[src/rtl/hilo_ctrl_pkg.sv]
// Shared mult/div type and HI/LO operation codes used by the EX-stage HI/LO controller.
package hilo_ctrl_pkg;

    localparam logic [2:0] MDTYPE_NONE  = 3'b000;
    localparam logic [2:0] MDTYPE_MULT  = 3'b100;
    localparam logic [2:0] MDTYPE_MULTU = 3'b101;
    localparam logic [2:0] MDTYPE_DIV   = 3'b110;
    localparam logic [2:0] MDTYPE_DIVU  = 3'b111;

    localparam logic [2:0] HILO_OP_NONE = 3'b000;
    localparam logic [2:0] HILO_OP_MFHI = 3'b001;
    localparam logic [2:0] HILO_OP_MFLO = 3'b010;
    localparam logic [2:0] HILO_OP_MTHI = 3'b011;
    localparam logic [2:0] HILO_OP_MTLO = 3'b100;

    // True for the four codes that touch HI/LO; unused codes act as no-ops.
    function automatic logic isHiLoOp(input logic [2:0] op);
        case (op)
            HILO_OP_MFHI, HILO_OP_MFLO, HILO_OP_MTHI, HILO_OP_MTLO: isHiLoOp = 1'b1;
            default:                                                 isHiLoOp = 1'b0;
        endcase
    endfunction

endpackage

[src/rtl/hilo_ctrl.sv]
// HI/LO owner and mult/div issue controller sitting behind the iterative multdiv unit.
// Provides result capture, MF*/MT* service, the HI/LO interlock and a busy watchdog.
module hilo_ctrl
    import hilo_ctrl_pkg::*;
#(
    parameter int TIMEOUT = 40
) (
    input  logic        iCLK,
    input  logic        iReset,
    input  logic        iValid,
    input  logic        iKill,
    input  logic        iMemStall,
    input  logic [2:0]  iMDtype,
    input  logic [2:0]  iHiLoOp,
    input  logic [31:0] iRS,
    input  logic        iMDReady,
    input  logic [31:0] iMDHI,
    input  logic [31:0] iMDLO,
    output logic [2:0]  oMDtype,
    output logic        oMDHold,
    output logic [31:0] oResult,
    output logic        oStall,
    output logic        oError
);

    localparam int             CW      = $clog2(TIMEOUT + 1);
    localparam logic [CW-1:0]  WD_ONE  = CW'(1);
    localparam logic [CW-1:0]  WD_MAX  = {CW{1'b1}};
    localparam logic [CW-1:0]  WD_TRIP = CW'(TIMEOUT - 1);

    typedef enum logic {
        IDLE = 1'b0,
        BUSY = 1'b1
    } state_t;

    state_t         stateR, stateNextS;
    logic [31:0]    hiR, loR, hiNextS, loNextS;
    logic [CW-1:0]  wdCntR;
    logic           errorR;
    logic           actS, capS, mdReqS, hiloReqS, stallS, issueOkS, issueS, wdTickS;

    // Interlock, issue qualification and next-state selection.
    always_comb begin
        actS       = iValid & ~iKill;
        capS       = (stateR == BUSY) & iMDReady;
        mdReqS     = (iMDtype != MDTYPE_NONE);
        hiloReqS   = isHiLoOp(iHiLoOp);
        stallS     = actS & (stateR == BUSY) & ~iMDReady & (hiloReqS | mdReqS);
        issueOkS   = actS & ~stallS & ~iMemStall;
        issueS     = issueOkS & mdReqS;
        wdTickS    = (stateR == BUSY) & ~iMemStall;
        stateNextS = stateR;
        case (stateR)
            IDLE: begin
                if (issueS) stateNextS = BUSY;
                else        stateNextS = IDLE;
            end
            BUSY: begin
                if (issueS)     stateNextS = BUSY;
                else if (capS)  stateNextS = IDLE;
                else            stateNextS = BUSY;
            end
            default: stateNextS = IDLE;
        endcase
    end

    // HI/LO next values: an MT* write beats the captured multdiv result for its register.
    always_comb begin
        hiNextS = hiR;
        loNextS = loR;
        if (issueOkS && (iHiLoOp == HILO_OP_MTHI)) hiNextS = iRS;
        else if (capS)                             hiNextS = iMDHI;
        else                                       hiNextS = hiR;
        if (issueOkS && (iHiLoOp == HILO_OP_MTLO)) loNextS = iRS;
        else if (capS)                             loNextS = iMDLO;
        else                                       loNextS = loR;
    end

    // MF* read data, forwarding the multdiv result in the capture cycle.
    always_comb begin
        oResult = 32'h0000_0000;
        case (iHiLoOp)
            HILO_OP_MFHI: oResult = capS ? iMDHI : hiR;
            HILO_OP_MFLO: oResult = capS ? iMDLO : loR;
            default:      oResult = 32'h0000_0000;
        endcase
    end

    // Outputs toward multdiv and the pipeline.
    always_comb begin
        oMDtype = issueOkS ? iMDtype : MDTYPE_NONE;
        oMDHold = iMemStall;
        oStall  = stallS;
        oError  = errorR;
    end

    // State, HI/LO and watchdog registers.
    always_ff @(posedge iCLK) begin
        if (iReset) begin
            stateR <= IDLE;
            hiR    <= 32'h0000_0000;
            loR    <= 32'h0000_0000;
            wdCntR <= {CW{1'b0}};
            errorR <= 1'b0;
        end else begin
            stateR <= stateNextS;
            hiR    <= hiNextS;
            loR    <= loNextS;
            // A fresh issue restarts the count even when it replaces a finishing op.
            if (issueS)                          wdCntR <= {CW{1'b0}};
            else if (wdTickS && wdCntR != WD_MAX) wdCntR <= wdCntR + WD_ONE;
            else                                 wdCntR <= wdCntR;
            if (wdTickS && wdCntR == WD_TRIP)    errorR <= 1'b1;
            else                                 errorR <= errorR;
        end
    end

endmodule

[config.mk]
export PLATFORM = asap7
export DESIGN_NAME = hilo_ctrl
export DESIGN_NICKNAME = d
export VERILOG_FILES = /design/src/rtl/hilo_ctrl_pkg.sv /design/src/rtl/hilo_ctrl.sv
export SDC_FILE = /design/constraint.sdc
export NUM_CORES = 1
export LEC_CHECK = 0
export ABC_AREA = 1
export BUFFER_PORTS_ARGS = -buffer_cell BUFx2_ASAP7_75t_R
export CORE_ASPECT_RATIO = 0.75
export CORE_UTILIZATION = 40
export CORNER = WC
export DETAILED_ROUTE_END_ITERATION = 16
export GPL_TIMING_DRIVEN = 0
export HOLD_SLACK_MARGIN = 5.0
export PLACE_DENSITY = 0.63
export RECOVER_POWER = 50
export SLEW_MARGIN = 20
export SYNTH_ARGS = -nofsm -noshare
export SYNTH_HDL_FRONTEND = slang
export SYNTH_SLANG_ARGS = --single-unit
[constraint.sdc]
# times in ps, capacitances in fF
create_clock -name iCLK -period 520 [get_ports iCLK]
set_input_delay 52 -clock iCLK [delete_from_list [all_inputs] [get_ports iCLK]]
set_output_delay 52 -clock iCLK [all_outputs]
set_load 5 [all_outputs]
==> impl_metrics.py, run 1 <==
metrics = {
    "clock_network": {
        "cts.root.buffer_cell": "BUFx4",
        "tritoncts_num_sinks": 72,
        "clk-insertion-delay-late_ps": 94,
        "clk_path_buf_depth": 2,
        "cts_max_level": 3,
        "clk_pin_slew_worst_paths_ps": 36,
        "cts-buffers-inserted": 9,
        "cts_tree": "built",
    },
    "synth": {
        "synth_nets": 663,
        "yosys.area.top_type": "DFFHQNx1",
        "post_synth_num_cell_types": 26,
        "ys_ff_latch": 72,
        "avgSynthCellArea_um2": 0.1338,
        "synthesis.area_um2": 74.26,
        "synthCells": 555,
        "sequential_share_of_the_synthesized_area_pct": 28.27,
        "synth_top_cell_area_share_pct": 28.27,
        "synthesis.yosys.warnings": 1,
        "cells_taking_the_most_area_after_synthesis": "DFFHQNx1 (28%), NAND3x1 (14%), AOI21x1 (11%), OAI21x1 (11%), OA21x2 (8.8%)",
    },
    "layout": {
        "n_fill_cell": 957,
        "stdcell_count": 838,
        "share_of_layout_cells_above_drive_strength_1_pct": 44.15,
        "area_delta_synth_final_pct": 25.70,
        "multi_input_comb_area_um2": 47.59,
        "antenna-diode-count": 0,
        "mostFrequentLayoutCell": "BUFx2",
        "finish.net_count": 856,
        "layout_common_cells": "BUFx2 (199), DFFHQNx1 (72), NAND2x1 (71), AOI21x1 (69), OAI21x1 (68)",
        "sequential_cell_area_um2": 21.00,
    },
    "floorplan": {
        "num_io_pins": 146,
        "die_area_um2": 244.7,
        "die_span_in_x_um": 17.73,
        "std_cell_core_area_um2": 181.8,
        "placement_rows": 43,
        "starting_density_of_the_core_pct": 40.84,
        "die_height_um": 13.80,
    },
    "critical_path": {
        "critical_path_class": "reg2out",
        "start_kind": "flop",
        "reg2regPathDepth": 8,
        "timing.critical_path.required_ps": 468,
        "worst_path_arrival_ps": 449,
        "end_kind": "output pin",
        "crit_fanout": 10,
    },
    "drt": {
        "wire_per_inst_um": 2.344,
        "drt-pass1-iter-count": 4,
        "dr.max_layer_used": "M5",
        "drt_iter0_markers": 66,
        "route.antenna.remaining_nets": 0,
        "route.final.wire_length_um": 1964,
        "via_per_inst": 7.227,
        "drt-m2-wl_um": 822,
        "drc": 0,
        "m3_length_um": 889,
        "m4RoutedLength_um": 175,
        "dr_total_vias": 6056,
    },
    "placed_design": {
        "detailedPlacementHpwl_um": 1517,
        "place_inst": 785,
        "placement.io_buffers": 144,
        "gp_routability_congestion": 0.5469,
    },
    "global_routing": {
        "grt_pass1_vias": 5859,
        "globalRoute.totalOverflow": 0,
        "grt_first_pass_wirelength_um": 3024,
        "grt_max_degree": 20,
        "grt_util_all_layers_pct": 9.763,
    },
    "power_and_ir_drop": {
        "power.ir.vdd_worst_v": 0.001795,
        "total_power_uw": 302.4,
        "leakage_power_nw": 1189,
        "power.density_cell_area_nw_per_um2": 3240,
    },
    "timing": {
        "worst_slew_pin_slew_ps": 122.1,
        "setup_tns_ps": 0,
        "finalClockSkew_ps": 5.965,
        "rsz_0062_raised_after_global_routing": "no",
        "max_freq_mhz": 1994,
        "slew_headroom_pct": 61.85,
        "fin_crit_ps": 501.4,
        "report.final.setup_viol": 0,
        "number_of_endpoints_with_negative_hold_slack_in_the_final_report": 0,
        "tcrit_tclk_final_pct": 96.43,
        "finalMaxSlewViolations": 0,
        "hold-worst-slack_ps": 16.52,
    },
    "worst_hold_path": {
        "hold-path-cell-count": 4,
        "hold_class": "in2reg",
    },
    "run_status": {
        "outcome": "finished clean",
    },
    "run": {
        "max_cap_viol_count": 0,
    },
}
-- metrics by stage --
stage                     utilization [%]  worst slack [ps]  cell area [um^2]
after CTS                           50.56            0.4232             91.93
after floorplan                         -             110.1             74.26
final                               51.34             18.57             93.34
after global placement              48.00             62.85             87.26
after detailed placement            48.00             55.31             87.26
after global routing                51.34            0.1070             93.34
-- where the power goes --
group          leakage [nW]  internal [mW]  switching [mW]
registers               184          0.135         0.00162
logic                   973         0.0312          0.0406
clock network          31.5         0.0479          0.0451
-- per-layer routing --
| layer | vias to the layer above | GRT usage (%) |
|---|---|---|
| M1 | 2319 | - |
| M4 | 79 | 3.746 |
| M5 | 0 | 2.770 |
| M3 | 358 | 18.45 |
| M6 | 0 | 0 |
| M7 | - | 0 |
| M2 | 3300 | 22.74 |
-- critical path: stages (launching register included) --
cell and delay, ps:
DFFHQNx1 89, INVx2 24, NAND2x2 33, BUFx6f 37, BUFx6f 37, NAND2x1 17
OA21x2 30, AO22x1 42, BUFx2 43
-- flip-flops by register name (all words and copies together), names as in the netlist --
signal and flops:
hiR 32, loR 32, oError 1, stateR 1, wdCntR 6
-- final timing paths --
| check | slack (ps) | end | startpoint |
|---|---|---|---|
| worst min-delay path | 17 | hiR[24] | iMDHI[24] |
| worst max-delay path | 19 | oResult[3] | stateR |
| worst max register to register | 117 | loR[4] | stateR |
| worst min register to register | 82 | oError | oError |
-- final cells by class --
cell class,instances,area share (%)
plain buffers,57,6.326
clock buffers,14,1.843
clock inverters,1,0.07810
inverters,19,0.9684
multi-input cells,406,50.98
flip-flops and latches,72,22.49
well taps,86,2.687
repair buffers,183,14.62
-- cell usage after synthesis, drive strengths merged --
library cell,number
NAND3,66
OA21,64
AND3,5
AO21,2
AND4,1
OAI21,68
NAND2,72
AND2,2
BUF,58
DFFHQN,72
NOR3,3
XNOR2,2
AOI211,1
XOR2,2
INV,19
NOR2,17
AO22,32
AOI21,69
-- what timing repair did --
action / 4_1_cts / 5_1_grt
gates cloned: 0 / 1
hold endpoints to repair: 65 / 0
setup buffers: 1 / 4
pin swaps: 1 / 2
setup endpoints to repair: 35 / 35
hold buffers: 33 / 0
resized for setup: 26 / 31
-- kinds of logic after synthesis --
kind of cell,count (synthesis),share of synthesized area (%)
and+or+nand+nor,166,26.70
buffers and inverters,77,7.716
AOI/OAI and AO/OA,236,36.44
DFF,72,28.27
xor gates and xnor gates,4,0.8639
No activity file was read; power rests on OpenSTA's default activity.
==> run 2, diff against run 1 <==
--- a/config.mk
+++ b/config.mk
@@ -7,13 +7,15 @@
 export LEC_CHECK = 0
 export ABC_AREA = 1
 export BUFFER_PORTS_ARGS = -buffer_cell BUFx2_ASAP7_75t_R
+export CELL_PAD_IN_SITES_DETAIL_PLACEMENT = 0
+export CELL_PAD_IN_SITES_GLOBAL_PLACEMENT = 2
 export CORE_ASPECT_RATIO = 0.75
-export CORE_UTILIZATION = 40
+export CORE_UTILIZATION = 38
 export CORNER = WC
 export DETAILED_ROUTE_END_ITERATION = 16
 export GPL_TIMING_DRIVEN = 0
 export HOLD_SLACK_MARGIN = 5.0
-export PLACE_DENSITY = 0.63
+export PLACE_DENSITY = 0.87
 export RECOVER_POWER = 50
 export SLEW_MARGIN = 20
 export SYNTH_ARGS = -nofsm -noshare
==> impl_metrics.py, run 2 (synthesis results as in run 1) <==
metrics = {
    "critical_path": {
        "timing.critical_path.mode_cell": "BUFx6f",
        "worstPathCellList": "INVx2 > NAND2x2 > BUFx6f > BUFx6f > NAND2x1 > OA21x2 > AO22x1 > BUFx3",
        "start_kind": "flop",
        "buffers_and_inverters_on_the_worst_path": 4,
        "worst_path_arrival_ps": 456,
        "crit_slowest_cell": "DFFHQNx1",
        "critical_path.top_delay_family": "buffers and inverters",
        "crit_fanout": 10,
        "end_kind": "output pin",
        "timing.critical_path.required_ps": 468,
        "critical_path_class": "reg2out",
        "cp_slowest_stage_delay_ps": 92,
        "timing.reg2reg.setup_slack_ps": 70,
    },
    "drt": {
        "wire_per_inst_um": 2.384,
        "drt-pass1-iter-count": 3,
        "via_per_inst": 7.185,
        "route.antenna.remaining_nets": 0,
        "drc": 0,
        "drt_iter0_markers": 78,
        "route.final.wire_length_um": 2012,
        "dr_total_vias": 6064,
    },
    "layout": {
        "finish.net_count": 859,
        "sequential_cell_area_um2": 21.00,
        "area_delta_synth_final_pct": 26.43,
        "n_fill_cell": 1025,
        "fin_area_um2": 93.88,
        "multi_input_comb_area_um2": 47.59,
        "share_of_layout_cells_above_drive_strength_1_pct": 44.44,
        "largestRegisters": "hiR: 32 flops, loR: 32 flops, wdCntR: 6 flops",
        "layout_common_cells": "BUFx2 (193), DFFHQNx1 (72), NAND2x1 (71), AOI21x1 (69), OAI21x1 (68)",
        "finish.utilization_pct": 49.11,
        "antenna-diode-count": 0,
        "mostFrequentLayoutCell": "BUFx2",
    },
    "clock_network": {
        "clk_path_buf_depth": 2,
        "cts_max_level": 3,
        "clk_pin_slew_worst_paths_ps": 38,
        "cts_tree": "built",
        "clk-insertion-delay-late_ps": 93,
        "cts-buffers-inserted": 9,
        "tritoncts_num_sinks": 72,
        "cts.root.buffer_cell": "BUFx4",
    },
    "timing": {
        "fin_crit_ps": 508.2,
        "report.final.setup_viol": 0,
        "max_freq_mhz": 1968,
        "number_of_endpoints_with_negative_hold_slack_in_the_final_report": 0,
        "finalMaxSlewViolations": 0,
        "tcrit_tclk_final_pct": 97.73,
        "timing.final.ws_setup_ps": 11.79,
        "worst_slew_pin_slew_ps": 117.4,
        "finalClockSkew_ps": 4.546,
        "rsz_0062_raised_after_global_routing": "yes",
        "slew_headroom_pct": 63.30,
    },
    "power_and_ir_drop": {
        "leakage_power_nw": 1204,
        "p_seq_share_pct": 42.0,
        "power.ir.vdd_worst_v": 0.001485,
        "power.density_cell_area_nw_per_um2": 3457,
        "total_power_uw": 324.6,
        "internal_power_consumption_uw": 231.9,
        "switchingPower_uw": 91.52,
        "p_clk_share_pct": 35.5,
        "power.share.switching_pct": 28.20,
        "combPwrFrac_pct": 22.5,
    },
    "placed_design": {
        "placedInstanceArea_um2": 87.32,
        "placement.io_buffers": 144,
        "dp_slack_ps": 49.22,
        "gp_routability_congestion": 0.5689,
        "detailedPlacementHpwl_um": 1530,
    },
    "floorplan": {
        "starting_density_of_the_core_pct": 38.84,
        "placement_rows": 44,
        "die_span_in_x_um": 18.14,
        "die_area_um2": 255.9,
        "std_cell_core_area_um2": 191.2,
        "num_io_pins": 146,
        "die_height_um": 14.11,
    },
    "global_routing": {
        "grt_max_degree": 20,
        "globalRoute.totalOverflow": 0,
        "grt_first_pass_wirelength_um": 3014,
        "grt_util_all_layers_pct": 9.564,
        "grt_pass1_vias": 5773,
    },
    "run": {
        "max_cap_viol_count": 0,
    },
    "worst_hold_path": {
        "hold_class": "in2reg",
    },
    "run_status": {
        "outcome": "finished clean",
    },
}
[run 2: cell types whose count changed in the layout (fill, tap and decap cells not counted), sizes merged]
| cell | before | now |
|---|---|---|
| BUF | 254 | 257 |
| INV | 20 | 21 |
[run 2: worst min-delay path: cells and delay by family]
family	cells	cell delay [ps]
buffers and inverters	1	23
AOI/OAI and AO/OA	3	60
[run 2: routing by layer]
metal	vias up	routed length [um]	track usage, %
M7	-	0	0
M6	0	0	0
M3	377	880	17.27
M1	2326	-	-
M2	3280	835	23.69
M4	81	233	3.568
M5	0	62	2.232
[run 2: power by group through the flow]
| stage | Sequential [mW] | Clock (mW) | Combinational (mW) |
|---|---|---|---|
| floorplan | 0.142 | 0 | 0.0456 |
| global placement | 0.142 | 0 | 0.0676 |
| detailed placement | 0.142 | 0 | 0.0680 |
| CTS | 0.136 | 0.116 | 0.0720 |
| global route | 0.136 | 0.120 | 0.0762 |
| finish | 0.136 | 0.115 | 0.0729 |
[run 2: per-stage QoR]
| step | hold WS, ps | cells | TNS (ps) |
|---|---|---|---|
| finish | 15.91 | 844 | 0 |
| global route | 10.16 | 844 | -86.76 |
| CTS | 13.50 | 836 | -3.528 |
| detailed placement | 79.66 | 787 | 0 |
| global placement | 79.74 | 787 | 0 |
| floorplan | 68.58 | 555 | 0 |
[run 2: repair_timing]
item                                    4_1_cts  5_1_grt
setup buffers                                 1        7
pin swaps                                     1        2
endpoints found under the setup margin       35       35
cloned                                        0        1
hold buffers                                 33        0
resized for setup                            32       43
endpoints found under the hold margin        65        0
[run 2: final timing paths]
kind | from | end | cells past startpoint
min reg2reg | oError | oError | 1
max | stateR | oResult[20] | 8
max reg2reg | stateR | hiR[13] | 8
min | iMDHI[26] | hiR[26] | 4
[run 2: cell type report]
type	instances	area share, %
well taps	88	2.733
clock inverters	2	0.1553
flip-flops and latches	72	22.36
plain buffers	57	5.839
inverters	19	0.9629
clock buffers	14	2.330
multi-input cells	406	50.69
repair buffers	186	14.92
